$ cat config.mk
export PLATFORM = asap7
export DESIGN_NAME = systolic_ctrl
export DESIGN_NICKNAME = d
export VERILOG_FILES = /design/src/rtl/systolic_pkg.sv /design/src/rtl/phase_cnt.sv /design/src/rtl/systolic_ctrl.sv
export SDC_FILE = /design/constraint.sdc
export NUM_CORES = 1
export LEC_CHECK = 0
export ABC_AREA = 1
export BUFFER_PORTS_ARGS = -buffer_cell BUFx2_ASAP7_75t_R
export CORE_ASPECT_RATIO = 1.5
export CORE_MARGIN = 2
export CORE_UTILIZATION = 60
export CORNER = WC
export CTS_BUF_LIST = BUFx2_ASAP7_75t_R BUFx4_ASAP7_75t_R BUFx8_ASAP7_75t_R
export DETAILED_ROUTE_END_ITERATION = 8
export HOLD_SLACK_MARGIN = 3.0
export PLACE_DENSITY = 0.77
export SYNTH_ARGS = -nofsm -noshare
export SYNTH_HDL_FRONTEND = slang
export SYNTH_SLANG_ARGS = --single-unit
$ cat constraint.sdc
# times in ps, capacitances in fF
create_clock -name clk -period 1270 [get_ports clk]
set_input_delay 254 -clock clk [delete_from_list [all_inputs] [get_ports clk]]
set_output_delay 254 -clock clk [all_outputs]
set_load 1 [all_outputs]
$ cat src/rtl/systolic_pkg.sv
// Shared op codes, FSM state encoding and dataflow mode constants for the systolic controller.
package systolic_pkg;

    // Broadcast PE operation codes
    localparam logic [2:0] OP_W_LOAD   = 3'b001;
    localparam logic [2:0] OP_W_FLOW   = 3'b000;
    localparam logic [2:0] OP_OS_FLOW  = 3'b100;
    localparam logic [2:0] OP_OS_DRAIN = 3'b110;

    // Dataflow modes
    localparam logic MODE_WS = 1'b0;
    localparam logic MODE_OS = 1'b1;

    typedef enum logic [2:0] {
        IDLE,
        WLOAD,
        WFLOW,
        OS_CLR,
        OS_FLOW,
        OS_DRAIN,
        DONE
    } state_t;

endpackage

$ cat src/rtl/phase_cnt.sv
// Loadable phase up-counter with terminal-count compare against a per-phase limit.
module phase_cnt #(
    parameter int unsigned W = 17
) (
    input  logic         clk,
    input  logic         reset,
    input  logic         clr,
    input  logic         en,
    input  logic [W-1:0] term,
    output logic [W-1:0] count,
    output logic [W-1:0] count_nxt_c,
    output logic         tc_c
);

    // Next count: reload to zero on phase entry, otherwise advance when enabled
    always_comb begin
        count_nxt_c = count;
        if (clr) begin
            count_nxt_c = '0;
        end else if (en) begin
            count_nxt_c = count + W'(1);
        end
    end

    // Count register
    always_ff @(posedge clk or posedge reset) begin
        if (reset) begin
            count <= '0;
        end else begin
            count <= count_nxt_c;
        end
    end

    assign tc_c = (count == term);

endmodule

$ cat src/rtl/systolic_ctrl.sv
// Job sequencer for a ROWS x COLS systolic array: weight-stationary or output-stationary flow.
module systolic_ctrl
    import systolic_pkg::*;
#(
    parameter int unsigned ROWS      = 4,
    parameter int unsigned COLS      = 4,
    parameter int unsigned CNT_WIDTH = 16
) (
    input  logic                 clk,
    input  logic                 reset,
    input  logic                 start,
    input  logic                 mode,
    input  logic [CNT_WIDTH-1:0] k_len,
    input  logic                 abort,
    output logic [2:0]           operation_signal_out,
    output logic                 acc_clear,
    output logic                 wgt_rd_en,
    output logic                 act_rd_en,
    output logic                 out_wr_en,
    output logic                 busy,
    output logic                 done
);

    // One extra bit so k_len+ROWS+COLS cannot wrap
    localparam int unsigned CW = CNT_WIDTH + 1;

    state_t               state, state_nxt;
    logic                 mode_q, mode_nxt;
    logic [CNT_WIDTH-1:0] k_q, k_nxt;
    logic [CW-1:0]        k_ext, k_ext_nxt;
    logic [CW-1:0]        term, cnt, cnt_nxt;
    logic                 tc;

    logic [2:0]           op_d;
    logic                 clr_d, wgt_d, act_d, out_d, busy_d, done_d;

    assign k_ext     = CW'(k_q);
    assign k_ext_nxt = CW'(k_nxt);

    // Terminal count (phase length - 1) for the current state
    always_comb begin
        term = '0;
        case (state)
            WLOAD:    term = CW'(ROWS - 1);
            WFLOW:    term = k_ext + CW'(ROWS + COLS - 2);
            OS_FLOW:  term = k_ext + CW'(ROWS + COLS - 3);
            OS_DRAIN: term = CW'(ROWS - 1);
            default:  term = '0;
        endcase
    end

    phase_cnt #(
        .W (CW)
    ) u_phase_cnt (
        .clk         (clk),
        .reset       (reset),
        .clr         (state_nxt != state),
        .en          (state_nxt != IDLE),
        .term        (term),
        .count       (cnt),
        .count_nxt_c (cnt_nxt),
        .tc_c        (tc)
    );

    // Next state and job latch; abort from any busy state wins over every other move
    always_comb begin
        state_nxt = state;
        mode_nxt  = mode_q;
        k_nxt     = k_q;
        case (state)
            IDLE: begin
                if (start) begin
                    mode_nxt = mode;
                    k_nxt    = k_len;
                    if (k_len == '0) begin
                        state_nxt = DONE;
                    end else if (mode == MODE_OS) begin
                        state_nxt = OS_CLR;
                    end else begin
                        state_nxt = WLOAD;
                    end
                end
            end
            WLOAD:    if (tc) state_nxt = WFLOW;
            WFLOW:    if (tc) state_nxt = DONE;
            OS_CLR:   if (tc) state_nxt = OS_FLOW;
            OS_FLOW:  if (tc) state_nxt = OS_DRAIN;
            OS_DRAIN: if (tc) state_nxt = DONE;
            DONE:     state_nxt = IDLE;
            default:  state_nxt = IDLE;
        endcase
        if (abort && (state != IDLE)) begin
            state_nxt = IDLE;
        end
    end

    // Moore decode of the upcoming state/phase count, so outputs register alongside state
    always_comb begin
        op_d   = OP_W_FLOW;
        clr_d  = 1'b0;
        wgt_d  = 1'b0;
        act_d  = 1'b0;
        out_d  = 1'b0;
        busy_d = 1'b0;
        done_d = 1'b0;
        case (state_nxt)
            WLOAD: begin
                op_d   = OP_W_LOAD;
                wgt_d  = 1'b1;
                busy_d = 1'b1;
            end
            WFLOW: begin
                busy_d = 1'b1;
                act_d  = (cnt_nxt < k_ext_nxt);
                out_d  = (cnt_nxt >= CW'(ROWS + COLS - 1));
            end
            OS_CLR: begin
                op_d   = OP_OS_FLOW;
                clr_d  = 1'b1;
                busy_d = 1'b1;
            end
            OS_FLOW: begin
                op_d   = OP_OS_FLOW;
                busy_d = 1'b1;
                act_d  = (cnt_nxt < k_ext_nxt);
                wgt_d  = (cnt_nxt < k_ext_nxt);
            end
            OS_DRAIN: begin
                op_d   = OP_OS_DRAIN;
                out_d  = 1'b1;
                busy_d = 1'b1;
            end
            DONE: begin
                busy_d = 1'b1;
                done_d = 1'b1;
            end
            default: ;
        endcase
    end

    // State, job latch and registered outputs
    always_ff @(posedge clk or posedge reset) begin
        if (reset) begin
            state                <= IDLE;
            mode_q               <= MODE_WS;
            k_q                  <= '0;
            operation_signal_out <= 3'b000;
            acc_clear            <= 1'b0;
            wgt_rd_en            <= 1'b0;
            act_rd_en            <= 1'b0;
            out_wr_en            <= 1'b0;
            busy                 <= 1'b0;
            done                 <= 1'b0;
        end else begin
            state                <= state_nxt;
            mode_q               <= mode_nxt;
            k_q                  <= k_nxt;
            operation_signal_out <= op_d;
            acc_clear            <= clr_d;
            wgt_rd_en            <= wgt_d;
            act_rd_en            <= act_d;
            out_wr_en            <= out_d;
            busy                 <= busy_d;
            done                 <= done_d;
        end
    end

endmodule

# ---- Yosys cells after proc, flatten, opt, wreduce, memory -nomap -nowiden
# Index checks and enable logic that the tools add are counted.
dict set report word_totals {
  register_bits 45
  input_bits 21
  out_inout_bits 9
  elab_cells 59
}
dict set report op_classes {
  n_eq_ne 13
  order_cmp 2
  n_reduce_logical 10
  muxes 21
  add_sub_neg 3
}
# operator n
set op_table {}
lappend op_table {{$pmux W17 S3} 1}
lappend op_table {{$add A16 B3 Y17 const B} 2}
lappend op_table {{$mux W17} 2}
lappend op_table {{$mux W16} 2}
lappend op_table {{$mux W3} 7}
lappend op_table {{$add A17 B1 Y17 const B} 1}
lappend op_table {{$eq A17 B17 Y1} 1}
lappend op_table {{$ge A17 B3 Y1 const B} 1}
lappend op_table {{$lt A17 B16 Y1} 1}
lappend op_table {{$logic_not A16 Y1} 1}
lappend op_table {{$eq A3 B3 Y1 const B} 5}
lappend op_table {{$pmux W3 S5} 1}
lappend op_table {{$eq A3 B2 Y1 const B} 4}
lappend op_table {{$pmux W3 S3} 1}
lappend op_table {{$reduce_or A2 Y1} 4}
lappend op_table {{$eq A3 B1 Y1 const B} 2}
lappend op_table {{$reduce_bool A3 Y1} 2}
lappend op_table {{$reduce_or A6 Y1} 1}
lappend op_table {{$mux W1} 4}
lappend op_table {{$pmux W1 S2} 2}
lappend op_table {{$logic_not A3 Y1} 1}
lappend op_table {{$ne A3 B3 Y1} 1}
lappend op_table {{$mux W2} 1}
lappend op_table {{$logic_and A1 B1 Y1} 1}

# ---- Logic depth before layout (Yosys ltp)
# Gate-level depths: netlist of the first run.
dict set report logic_depth {
  ltp_word 12
  ltp_mapped 29
}

# ---- By module
# A second synthesis of the first run with hierarchy kept.
dict set report unflattened {
  cells_unflattened 591
  hier_area_um2 68.803
}
# module area_each_um2 seq_area_each_um2 cells_per_inst instances
set modules_own_cells {}
lappend modules_own_cells {systolic_ctrl 45.285 10.614 409 1}
lappend modules_own_cells {phase_cnt 23.518 6.444 182 1}

# ---- Worst setup path before layout of the first run
# No wires, ideal clock.
dict set report synth_timing {
  path_kind {register -> register}
  startpoint {register state[0]}
  endpoint {register wgt_rd_en}
  stages_incl_launch_ff 26
  period_less_slack_ps 971.5
  path_buffers 3
  setup_time_ps 36.6
  t_required_ps 1233.4
  t_arrival_ps 934.9
  path_slack_ps 298.5
  path_cell_list {DFFASRHQNx1 -> BUFx3 -> NAND3x1 -> BUFx4f -> AOI21x1 -> NAND2x1 -> OAI21x1 -> XOR2x2 -> NAND2x1 -> NOR3x1 -> NAND2x1 -> NOR2x1 -> OAI21x1 -> NOR2x1 -> OAI21x1 -> NOR2x2 -> BUFx6f -> NAND3x1 -> NAND2x1 -> NAND2x1 -> NOR2x1 -> NAND2x1 -> NOR2x1 -> NOR2x1 -> NAND2x1 -> OAI21x1}
}
dict set report synth_between {
  elab_chain_cells 12
  word_cells_on_any_way 28
  classes_between {order compare (1); eq/ne (9); mux (12); reduce/logical (6)}
}
# element line_no
set synth_lines {}
lappend synth_lines {{from (decl)} systolic_ctrl.sv:27} ;# state_t state, state_nxt;
lappend synth_lines {{from (signal assigned)} systolic_ctrl.sv:155} ;# state <= state_nxt;
lappend synth_lines {{$eq A3 B3 Y1 or $eq A3 B1 Y1 (tied branches)} {systolic_ctrl.sv:43, systolic_ctrl.sv:70}}
lappend synth_lines {{$reduce_or A2 Y1 (no source line)} -}
lappend synth_lines {{$pmux W17 S3} systolic_ctrl.sv:43} ;# case (state)
lappend synth_lines {{$eq A17 B17 Y1} phase_cnt.sv:34} ;# assign tc_c = (count == term);
lappend synth_lines {{$mux W3, on equally long branches} -}
lappend synth_lines {{$pmux W3 S5} systolic_ctrl.sv:70} ;# case (state)
lappend synth_lines {{$mux W3} systolic_ctrl.sv:92} ;# if (abort && (state != IDLE)) begin
lappend synth_lines {{$reduce_bool A3 Y1} systolic_ctrl.sv:58} ;# .en (state_nxt != IDLE),
lappend synth_lines {{$mux W17} phase_cnt.sv:20} ;# end else if (en) begin
lappend synth_lines {{$mux W17} phase_cnt.sv:18} ;# if (clr) begin
lappend synth_lines {{$lt A17 B16 Y1} systolic_ctrl.sv:126} ;# wgt_d = (cnt_nxt < k_ext_nxt);
lappend synth_lines {{$pmux W1 S2 *} systolic_ctrl.sv:106} ;# case (state_nxt)
lappend synth_lines {{named net wgt_d} systolic_ctrl.sv:35} ;# logic clr_d, wgt_d, act_d, out_d, busy_d, done_d;
lappend synth_lines {{to (signal assigned)} systolic_ctrl.sv:160} ;# wgt_rd_en <= wgt_d;
lappend synth_lines {{to (decl)} systolic_ctrl.sv:17} ;# output logic wgt_rd_en,
# Mark *: on every way through the listed nets, which the timed path passes. The rest lies on a longest branch.

# ---- Final worst setup path of the first run
dict set report layout_timing {
  startpoint {register state[0]}
  endpoint {register wgt_rd_en}
}
dict set report layout_between {
  elab_chain_cells 12
  word_cells_on_any_way 28
  classes_between {order compare (1); eq/ne (9); mux (12); reduce/logical (6)}
}
# element line_no
set layout_lines {}
lappend layout_lines {{$eq A3 B3 Y1 or $eq A3 B1 Y1 (tied branches)} {systolic_ctrl.sv:43, systolic_ctrl.sv:70}}
lappend layout_lines {{$reduce_or A2 Y1 (no source line)} -}
lappend layout_lines {{$pmux W17 S3} systolic_ctrl.sv:43}
lappend layout_lines {{$eq A17 B17 Y1} phase_cnt.sv:34}
lappend layout_lines {{$mux W3, on equally long branches} -}
lappend layout_lines {{$pmux W3 S5} systolic_ctrl.sv:70}
lappend layout_lines {{$mux W3} systolic_ctrl.sv:92}
lappend layout_lines {{$reduce_bool A3 Y1} systolic_ctrl.sv:58}
lappend layout_lines {{$mux W17} phase_cnt.sv:20}
lappend layout_lines {{$mux W17 *} phase_cnt.sv:18}
lappend layout_lines {{named net cnt_nxt[4]} systolic_ctrl.sv:31} ;# logic [CW-1:0] term, cnt, cnt_nxt;
lappend layout_lines {{$lt A17 B16 Y1 *} systolic_ctrl.sv:126}
lappend layout_lines {{$pmux W1 S2 *} systolic_ctrl.sv:106}
lappend layout_lines {{named net wgt_d} systolic_ctrl.sv:35}
# Marked as above.

==> impl_metrics.py, run 1 <==
metrics = {
    "setup_path": {
        "r2r-end": "wgt_rd_en",
        "path_max_fanout": 23,
        "r2r-start": "state[0]",
        "worstSetupPathType": "flip-flop to flip-flop",
        "worstPathArrival_ps": 1246,
        "cp-end-kind": "flip-flop",
        "worst-r2r-setup-slack_ps": 81,
        "critPathRequiredTime_ps": 1327,
        "ff2ff_path_depth": 26,
        "critPathCapture": "wgt_rd_en",
        "cp-startpoint": "state[0]",
        "startpoint_type": "flip-flop",
    },
    "clocking": {
        "clkSinkCount": 45,
        "cts_post_setup_buffers_inserted": 0,
        "cts-resized-gates": 0,
        "cts_tree": "done",
        "cts_hold_buf": 0,
        "clock_latency_ps": 84,
        "clockBufferDepth": 2,
        "root_buffer": "BUFx4",
        "cts-buffers-inserted": 5,
        "cts-htree-levels": 2,
        "clk_pin_slew_ps": 41,
    },
    "detailed_routing": {
        "vias": 6829,
        "remaining_drc_errors": 0,
        "vias_per_cell": 6.88,
        "wl_per_cell_um": 2.08,
        "drt_wl_total_um": 2060,
        "drt_iter0_drc": 107,
        "ant_nets": 0,
        "first_pass_iters": 4,
    },
    "timing": {
        "tightestPinTransition_ps": 258,
        "fin_setup_tns_ps": 0,
        "maxSlewViolCount": 0,
        "fmax_mhz": 841,
        "skew_ps": 5.73,
        "relSlewSlack_pct": 19.3,
        "setup_viol": 0,
        "post-route-min-period_ps": 1189,
        "rsz0062_at_grt": "false",
        "hold_viol": 0,
        "period_share_pct": 93.6,
    },
    "place": {
        "gp_congestion": 0.625,
        "port_buffers": 29,
        "dp_hpwl_um": 1770,
    },
    "layout": {
        "nets": 903,
        "n_antenna_cell": 0,
        "final_util_pct": 65.7,
        "synthToLayoutAreaGrowth_pct": 6.30,
        "regArea_sq_um": 17.1,
        "final_common_cell": "NAND2x1",
        "layout_common_cells": "NAND2x1, INVx1, NOR2x1, OAI21x1, AOI21x1",
        "fill_cells": 893,
        "layout-drive-gt1-share_pct": 18.1,
        "multi_input_area_sq_um": 66.2,
    },
    "pwr": {
        "p_leak_nw": 1010,
        "peakVddDrop_mv": 2.15,
        "p_per_area_nw_per_um2": 3830,
    },
    "die": {
        "core_area_sq_um": 150,
        "initial_core_util_pct": 61.8,
        "die_h_um": 19.2,
        "dieArea_sq_um": 272,
        "row_count": 55,
        "io_pins": 30,
        "die_w_um": 14.2,
    },
    "synthesis": {
        "ys_seq_area_share_pct": 18.4,
        "synth_cell_types": 32,
        "syn_inst": 821,
        "ys_ff_latch": 45,
        "synth_warnings": 1,
        "netlist_area_sq_um": 92.7,
        "synth.avg_cell_area_sq_um": 0.113,
    },
    "global_route": {
        "grt_pass1_wl_um": 3220,
        "overflow": 0,
        "grt_max_degree": 33,
        "grt_pass1_vias": 6360,
        "grt.total_usage_pct": 9.23,
    },
    "job": {
        "max_cap_viol_count": 0,
    },
    "hold_path": {
        "hold_depth": 3,
        "hold_path.class": "flip-flop to flip-flop",
    },
    "run_status": {
        "status": "finished clean",
    },
}
power by group:
group	switching [W]	total (W)	internal (W)
Clock	0.0000109	0.0000189	0.00000798
Combinational	0.000205	0.000301	0.0000956
Sequential	0.0000177	0.0000570	0.0000392
state kept, by name (all words and copies together), names as in the netlist:
register              flops
acc_clear                 1
act_rd_en                 1
busy                      1
done                      1
k_q                      16
operation_signal_out      3
out_wr_en                 1
state                     3
u_phase_cnt.count        17
wgt_rd_en                 1
per-stage QoR:
step	setup slack [ps]	hold slack (ps)	power (W)	cell area, sq um	instances
after floorplan	299	128	0.000334	94.7	865
after global placement	108	151	0.000354	97.8	985
after detailed placement	93.1	148	0.000357	97.8	985
after CTS	86.4	149	0.000376	98.6	992
after global routing	31.4	159	0.000392	98.6	992
final	81.0	149	0.000377	98.6	992
cell families (layout without fill, tap and decap cells):
| group | after synthesis | in the layout | synth area share, % |
|---|---|---|---|
| AOI/OAI and AO/OA | 175 | 175 | 21.3 |
| xor gates and xnor gates | 40 | 40 | 6.92 |
| buffers and inverters | 173 | 190 | 10.2 |
| DFF | 45 | 45 | 18.4 |
| other | 1 | 45 | 0.0472 |
| and+or+nand+nor | 387 | 387 | 43.2 |
per-layer routing:
metal	vias up	global-route usage, %	wire length, um
M1	2640	-	-
M2	3778	18.8	673
M3	365	22.1	1180
M4	46	0.896	146
M5	0	2.04	58
M6	0	0	0
M7	-	0	0
Yosys cell counts:
cell type    instances  share of area (%)
NAND3x1             48                8.3
AOI211x1             2               0.38
AOI22x1              1               0.16
TIEHIx1              1              0.047
OR3x1                2               0.19
OR2x2                1              0.094
AND3x1              14                1.3
NAND2x2              7                1.1
BUFx6f               7                1.1
XNOR2x2              2               0.35
OA21x2              19                2.1
NAND3x2              2               0.63
AND4x1               3               0.33
AOI21x1             63                7.9
NOR2x1             118                 11
INVx1              134                6.3
BUFx3                7               0.66
INVx3                2               0.16
AND2x2              24                2.3
NAND2x1            139                 13
DFFASRHQNx1         45                 18
INVx4                1              0.094
BUFx2               10               0.79
BUFx4f               5               0.63
OR5x1                1               0.13
AO21x1              18                1.7
NOR3x1              16                2.8
AND5x1               3               0.38
XOR2x2              38                6.6
NOR2x2               9                1.4
INVx2                7               0.44
OAI21x1             72                9.1
final cells by class:
cell class	instances	share of cell area (%)
multi-input cells	602	67.1
clock inverters	1	0.0887
flip-flops and latches	45	17.3
tie cells	45	2.00
clock buffers	6	0.695
repair buffers	39	2.90
inverters	144	6.63
well taps	110	3.25
how the worst min path moves through the flow:
stage	startpoint	endpoint	slack, ps
3_3_place_gp	u_phase_cnt.count[3]	u_phase_cnt.count[3]	151
6_report	u_phase_cnt.count[3]	u_phase_cnt.count[3]	149
2_1_floorplan	u_phase_cnt.count[16]	u_phase_cnt.count[16]	128
5_1_grt	u_phase_cnt.count[3]	u_phase_cnt.count[3]	159
3_5_place_dp	u_phase_cnt.count[3]	u_phase_cnt.count[3]	148
4_1_cts	u_phase_cnt.count[3]	u_phase_cnt.count[3]	149
worst max-delay path, stage by stage (launching register included):
cell and delay [ps]:
DFFASRHQNx1 144, BUFx2 66, NAND3x1 28, BUFx2 86, AOI21x1 35, NAND2x1 42, INVx1 35, NOR3x1 33
NOR2x1 26, NAND2x1 28, NOR3x1 24, NAND2x1 27, NOR2x1 32, NAND2x1 28, AOI21x1 34, BUFx2 60
XOR2x2 54, NAND3x1 25, BUFx3 82, NOR2x1 78, NAND2x1 42, OAI21x1 26, AOI21x1 26, NOR2x1 22
OAI21x1 21, NAND2x1 23, OAI21x1 20
(Power assumes the default switching activity.)
==> inputs of run 2 (changes only) <==
Settings changed: ABC_AREA 1 to unset, CORE_ASPECT_RATIO 1.5 to unset, PLACE_DENSITY 0.77 to 0.78.
==> run 2 against run 1 <==
Compared with the run above: register-to-register slack improved by 120 ps; wire length decreased by 37%; die area decreased by 28%; largest power group unchanged; clock skew increased by 4.0 ps; critical endpoint is now act_rd_en; cell count decreased by 42%; first-iteration DRC count increased by 21%; global-route usage decreased by 1.4 points; critical path type unchanged.
==> impl_metrics.py, run 2 <==
metrics = {
    "layout": {
        "top_regs": "u_phase_cnt.count x17, k_q x16",
        "postLayoutCellArea_sq_um": 63.3,
        "nets": 526,
        "n_antenna_cell": 0,
        "final_util_pct": 65.6,
        "fin_cells": 578,
        "synthToLayoutAreaGrowth_pct": 5.74,
        "layout-drive-gt1-share_pct": 29.1,
        "fill_cells": 526,
        "final_common_cell": "INVx1",
        "regArea_sq_um": 17.1,
        "largest_reg_flops": 17,
        "multi_input_area_sq_um": 36.6,
        "layout_common_cells": "INVx1, DFFASRHQNx1, TIEHIx1, BUFx2, OR3x1",
        "top_register": "u_phase_cnt.count",
    },
    "place": {
        "dp.cells": 570,
        "dpl-instance-area_sq_um": 62.6,
        "gp_congestion": 0.621,
        "dp_hpwl_um": 1050,
        "port_buffers": 29,
    },
    "timing": {
        "hold_viol": 0,
        "fmax_mhz": 932,
        "period_share_pct": 84.5,
        "fin_setup_tns_ps": 0,
        "maxSlewViolCount": 0,
        "relSlewSlack_pct": 26.6,
        "setup_viol": 0,
        "tightestPinTransition_ps": 235,
        "rsz0062_at_grt": "false",
        "post-route-min-period_ps": 1073,
        "skew_ps": 9.74,
    },
    "die": {
        "die_h_um": 14.0,
        "core_area_sq_um": 96.6,
        "die_w_um": 14.0,
        "dieArea_sq_um": 196,
        "io_pins": 30,
        "initial_core_util_pct": 62.0,
        "row_count": 36,
    },
    "setup_path": {
        "worstSetupPathType": "flip-flop to flip-flop",
        "cp_slowest_cell": "DFFASRHQNx1",
        "cp_cell_sequence": "OA21x2, OR5x1, AND3x1, OR3x1, OA211x2, AND5x2, AND4x1, OR4x2, NOR2x2, AND3x1, XNOR2x2, AND4x1, OA21x2, OAI21x1, AND5x2",
        "startpoint_type": "flip-flop",
        "cp-end-kind": "flip-flop",
        "path_max_fanout": 20,
        "r2r-start": "k_q[1]",
        "critPathMaxStageDelay_ps": 150,
        "cp-startpoint": "k_q[1]",
        "critPathRequiredTime_ps": 1328,
        "worstPathArrival_ps": 1131,
    },
    "pwr": {
        "p_leak_nw": 634,
        "p_seq_share_pct": 27.9,
        "power.switching_w": 0.0000998,
        "p_per_area_nw_per_um2": 3250,
        "peakVddDrop_mv": 1.24,
        "sw_frac_of_total_pct": 48.4,
        "comb_power_share_pct": 64.1,
        "p_int_w": 0.000106,
        "pwr-share-clk_pct": 8.0,
    },
    "global_route": {
        "grt_pass1_wl_um": 2010,
        "overflow": 0,
        "grt_max_degree": 35,
        "grt_pass1_vias": 3944,
        "grt.total_usage_pct": 7.87,
    },
    "synthesis": {
        "syn_inst": 461,
        "synth_top_cell_area_share_pct": 28.5,
        "synth_area_leaders": "DFFASRHQNx1, OR3x1, AO21x1",
        "netlist_area_sq_um": 59.9,
        "synth.most_common_cell": "INVx1",
        "synth_cell_types": 48,
        "synth.avg_cell_area_sq_um": 0.130,
        "synth_common_cells": "INVx1, DFFASRHQNx1, OR3x1",
        "async_flop_share_pct": 100,
        "synth_warnings": 1,
        "ys_ff_latch": 45,
        "ys_seq_area_share_pct": 28.5,
        "yosys.area.top_type": "DFFASRHQNx1",
        "synth_ff_type": "DFFASRHQNx1",
    },
    "clocking": {
        "clk_pin_slew_ps": 65,
        "clock_latency_ps": 84,
        "cts_tree": "done",
        "root_buffer": "BUFx2",
        "cts_post_setup_buffers_inserted": 0,
        "cts_hold_buf": 0,
        "cts-buffers-inserted": 5,
        "cts-resized-gates": 0,
        "clkSinkCount": 45,
        "clockBufferDepth": 2,
        "cts-htree-levels": 2,
    },
    "detailed_routing": {
        "first_pass_iters": 6,
        "wl_per_cell_um": 2.24,
        "vias_per_cell": 7.71,
        "ant_nets": 0,
        "vias": 4454,
        "remaining_drc_errors": 0,
        "drt_wl_total_um": 1290,
        "drt_iter0_drc": 130,
    },
    "run_status": {
        "status": "finished clean",
    },
    "hold_path": {
        "hold_path.class": "flip-flop to flip-flop",
        "worstHoldStart": "k_q[14]",
    },
    "job": {
        "max_cap_viol_count": 0,
    },
}
-- run 2: changes by cell type after synthesis, sizes merged, moves of 48 or more --
cell   before  now
OAI21      72    9
NAND3      50    2
INV       144   58
NOR2      127   23
AOI21      63    9
NAND2     146   18
-- run 2: worst max-delay path: cells and delay by family (launching register included) --
kind            cells  cell delay (ps)
compound gates      4              193
simple gates       10              634
flops               1              150
xor+xnor            1               62
-- run 2: logic make-up (layout without fill, tap and decap cells) --
| logic type | count (synthesis) | after routing | synth area share, % |
|---|---|---|---|
| AO/OA/AOI/OAI | 100 | 100 | 20.2 |
| XOR/XNOR | 38 | 38 | 10.3 |
| adder cells (fa/ha/maj) | 9 | 9 | 1.97 |
| buffers and inverters | 97 | 98 | 10.4 |
| flip-flops | 45 | 45 | 28.5 |
| other | 1 | 45 | 0.0730 |
| AND/OR/NAND/NOR | 171 | 171 | 28.6 |
-- run 2: worst paths after layout --
kind                              to  cells past startpoint  slack [ps]
min                          k_q[14]                      2         145
min in group asynchronous  out_wr_en                      2         181
max reg2reg                act_rd_en                     15         197
max in group asynchronous     k_q[5]                      3         913
max                        act_rd_en                     15         197
min reg2reg                  k_q[14]                      2         145
-- run 2: cell type report --
class / count / area share [%]
multi-input cells: 318 / 57.8
repair buffers: 32 / 3.68
tie cells: 45 / 3.11
well taps: 72 / 3.31
flip-flops and latches: 45 / 26.9
clock buffers: 6 / 0.852
clock inverters: 2 / 0.253
inverters: 58 / 4.10
-- run 2: metal layers --
layer  vias up  wire, um  GRT usage, %
M6           0         1             0
M3         361       672          16.9
M1        1636         -             -
M7           -         0             0
M4          42       144          1.33
M5           2        36          1.70
M2        2413       438          17.9
-- run 2: through the flow --
step	worst slack (ps)	hold slack, ps	total power, W
4_1_cts	205	142	0.000205
3_3_place_gp	228	142	0.000187
2_1_floorplan	361	131	0.000188
5_1_grt	164	146	0.000214
6_report	197	145	0.000206
3_5_place_dp	213	144	0.000188
-- run 2: power groups by stage --
stage	sequential (W)	combinational [W]	clock, W
after CTS	0.0000570	0.000131	0.0000168
final	0.0000574	0.000132	0.0000166
after detailed placement	0.0000579	0.000130	0
after global placement	0.0000577	0.000129	0
after global routing	0.0000583	0.000138	0.0000179
after floorplan	0.0000477	0.000140	0
==> inputs of run 3 (changes only) <==
Clock period 1270 ps to 1040 ps, I/O delays scaled along.
==> run 3 against run 2 <==
Compared with the run above: sequential power up 4.0%; design area up 2.6%; total power up 27%; register-to-register slack worse by 170 ps; worst hold slack worse by 20 ps; sequential share of layout area down 0.69 points; cell count up 3.5%; critical endpoint unchanged; clock power up 22%; die area unchanged.
==> impl_metrics.py, run 3 (synthesis gave the netlist of run 2 again) <==
metrics = {
    "run_status": {
        "status": "finished clean",
    },
    "layout": {
        "final_util_pct": 67.3,
        "nets": 546,
        "fin_cells": 598,
        "n_antenna_cell": 0,
        "largest_reg_flops": 17,
        "layout-drive-gt1-share_pct": 31.7,
        "synthToLayoutAreaGrowth_pct": 8.52,
        "top_register": "u_phase_cnt.count",
        "top_regs": "u_phase_cnt.count x17, k_q x16",
        "final_common_cell": "BUFx2",
        "layout_common_cells": "BUFx2, INVx1, DFFASRHQNx1, TIEHIx1, OR3x1",
    },
    "setup_path": {
        "cp-end-kind": "flip-flop",
        "worstSetupPathType": "flip-flop to flip-flop",
        "critPathRequiredTime_ps": 1102,
        "startpoint_type": "flip-flop",
        "worstPathArrival_ps": 1071,
        "path_max_fanout": 14,
    },
    "detailed_routing": {
        "wl_per_cell_um": 2.30,
        "vias_per_cell": 7.83,
        "drt_iter0_drc": 136,
        "first_pass_iters": 4,
        "vias": 4681,
        "ant_nets": 0,
        "remaining_drc_errors": 0,
        "drt_wl_total_um": 1380,
    },
    "clocking": {
        "cts_hold_buf": 0,
        "cts-resized-gates": 0,
        "clockBufferDepth": 2,
        "clk_pin_slew_ps": 72,
        "cts_post_setup_buffers_inserted": 0,
        "cts_tree": "done",
        "clkSinkCount": 45,
        "root_buffer": "BUFx2",
        "clock_latency_ps": 89,
        "cts-htree-levels": 2,
        "cts-buffers-inserted": 5,
    },
    "pwr": {
        "peakVddDrop_mv": 1.81,
        "p_per_area_nw_per_um2": 4040,
        "p_leak_nw": 655,
    },
    "timing": {
        "setup_viol": 0,
        "rsz0062_at_grt": "false",
        "skew_ps": 10.5,
        "fin_setup_tns_ps": 0,
        "maxSlewViolCount": 0,
        "post-route-min-period_ps": 1008,
        "period_share_pct": 97.0,
        "hold_ws_ps": 125,
        "relSlewSlack_pct": 33.4,
        "hold_viol": 0,
        "worst_slack_ps": 31.7,
        "tightestPinTransition_ps": 213,
        "fmax_mhz": 992,
    },
    "die": {
        "die_h_um": 14.0,
        "row_count": 36,
        "io_pins": 30,
        "initial_core_util_pct": 62.0,
        "dieArea_sq_um": 196,
        "die_w_um": 14.0,
        "core_area_sq_um": 96.6,
    },
    "global_route": {
        "overflow": 0,
        "grt.total_usage_pct": 8.38,
        "grt_max_degree": 32,
        "grt_pass1_wl_um": 2130,
        "grt_pass1_vias": 4094,
    },
    "place": {
        "dp.cells": 590,
        "place_ws_ps": 58.2,
        "port_buffers": 29,
        "gp_congestion": 0.655,
        "dp_hpwl_um": 1120,
    },
    "job": {
        "max_cap_viol_count": 0,
    },
    "hold_path": {
        "hold_path.class": "input pin to async pin",
    },
}
-- run 3: cell types whose count changed in the layout (fill, tap and decap cells not counted) --
cell,delta
INVx6,+1
BUFx2,+18
INVx4,-1
BUFx3,+2
CKINVDCx5p33,+1
BUFx8,-1
-- run 3: power by group --
group,total (W),internal (W),switching (W)
Clock,0.0000203,0.00000555,0.0000148
Combinational,0.000182,0.0000806,0.000101
Sequential,0.0000597,0.0000477,0.0000119
Total,0.000262,0.000134,0.000128
-- run 3: final cells by class --
type	instances	area, sq um
clock buffers	5	0.365
clock inverters	3	0.510
fillers	513	31.6
inverters	58	2.60
multi-input cells	318	36.6
flip-flops and latches	45	17.1
well taps	72	2.10
tie cells	45	1.97
repair buffers	52	3.82
-- run 3: layer usage --
layer,share of wire (%),global-route usage (%),vias to the layer above,wire [um]
M3,51,17.8,419,704
M6,0,0,0,0
M5,3.3,2.19,0,45
M1,-,-,1677,-
M4,11,1.41,54,158
M2,34,19.0,2531,467
M7,0,0,-,0
-- run 3: final timing paths --
kind,start,endpoint,slack (ps),cells after the start
max reg2reg,state[0],act_rd_en,32,16
min in group clk,k_q[14],k_q[14],143,2
max,state[0],act_rd_en,32,16
min reg2reg,k_q[14],k_q[14],143,2
max in group asynchronous,reset,k_q[13],733,3
min,reset,acc_clear,125,2
-- run 3: per-stage QoR --
stage	cell area (sq um)	total power, W
2_1_floorplan	61.8	0.000230
3_3_place_gp	64.1	0.000238
3_5_place_dp	64.1	0.000240
4_1_cts	65.0	0.000260
5_1_grt	65.0	0.000272
6_report	65.0	0.000262
-- run 3: critical path, stage by stage, from the launching register on --
cell and delay [ps]:
DFFASRHQNx1 152, NAND2x1 40, OR5x1 123, AND3x1 50
OR3x1 45, OA211x2 54, AND5x2 52, AND4x1 31
OR4x2 91, NOR2x2 60, BUFx3 61, AND3x1 59
XOR2x1 38, OR4x1 28, INVx1 15, OAI21x1 17
AND5x2 61
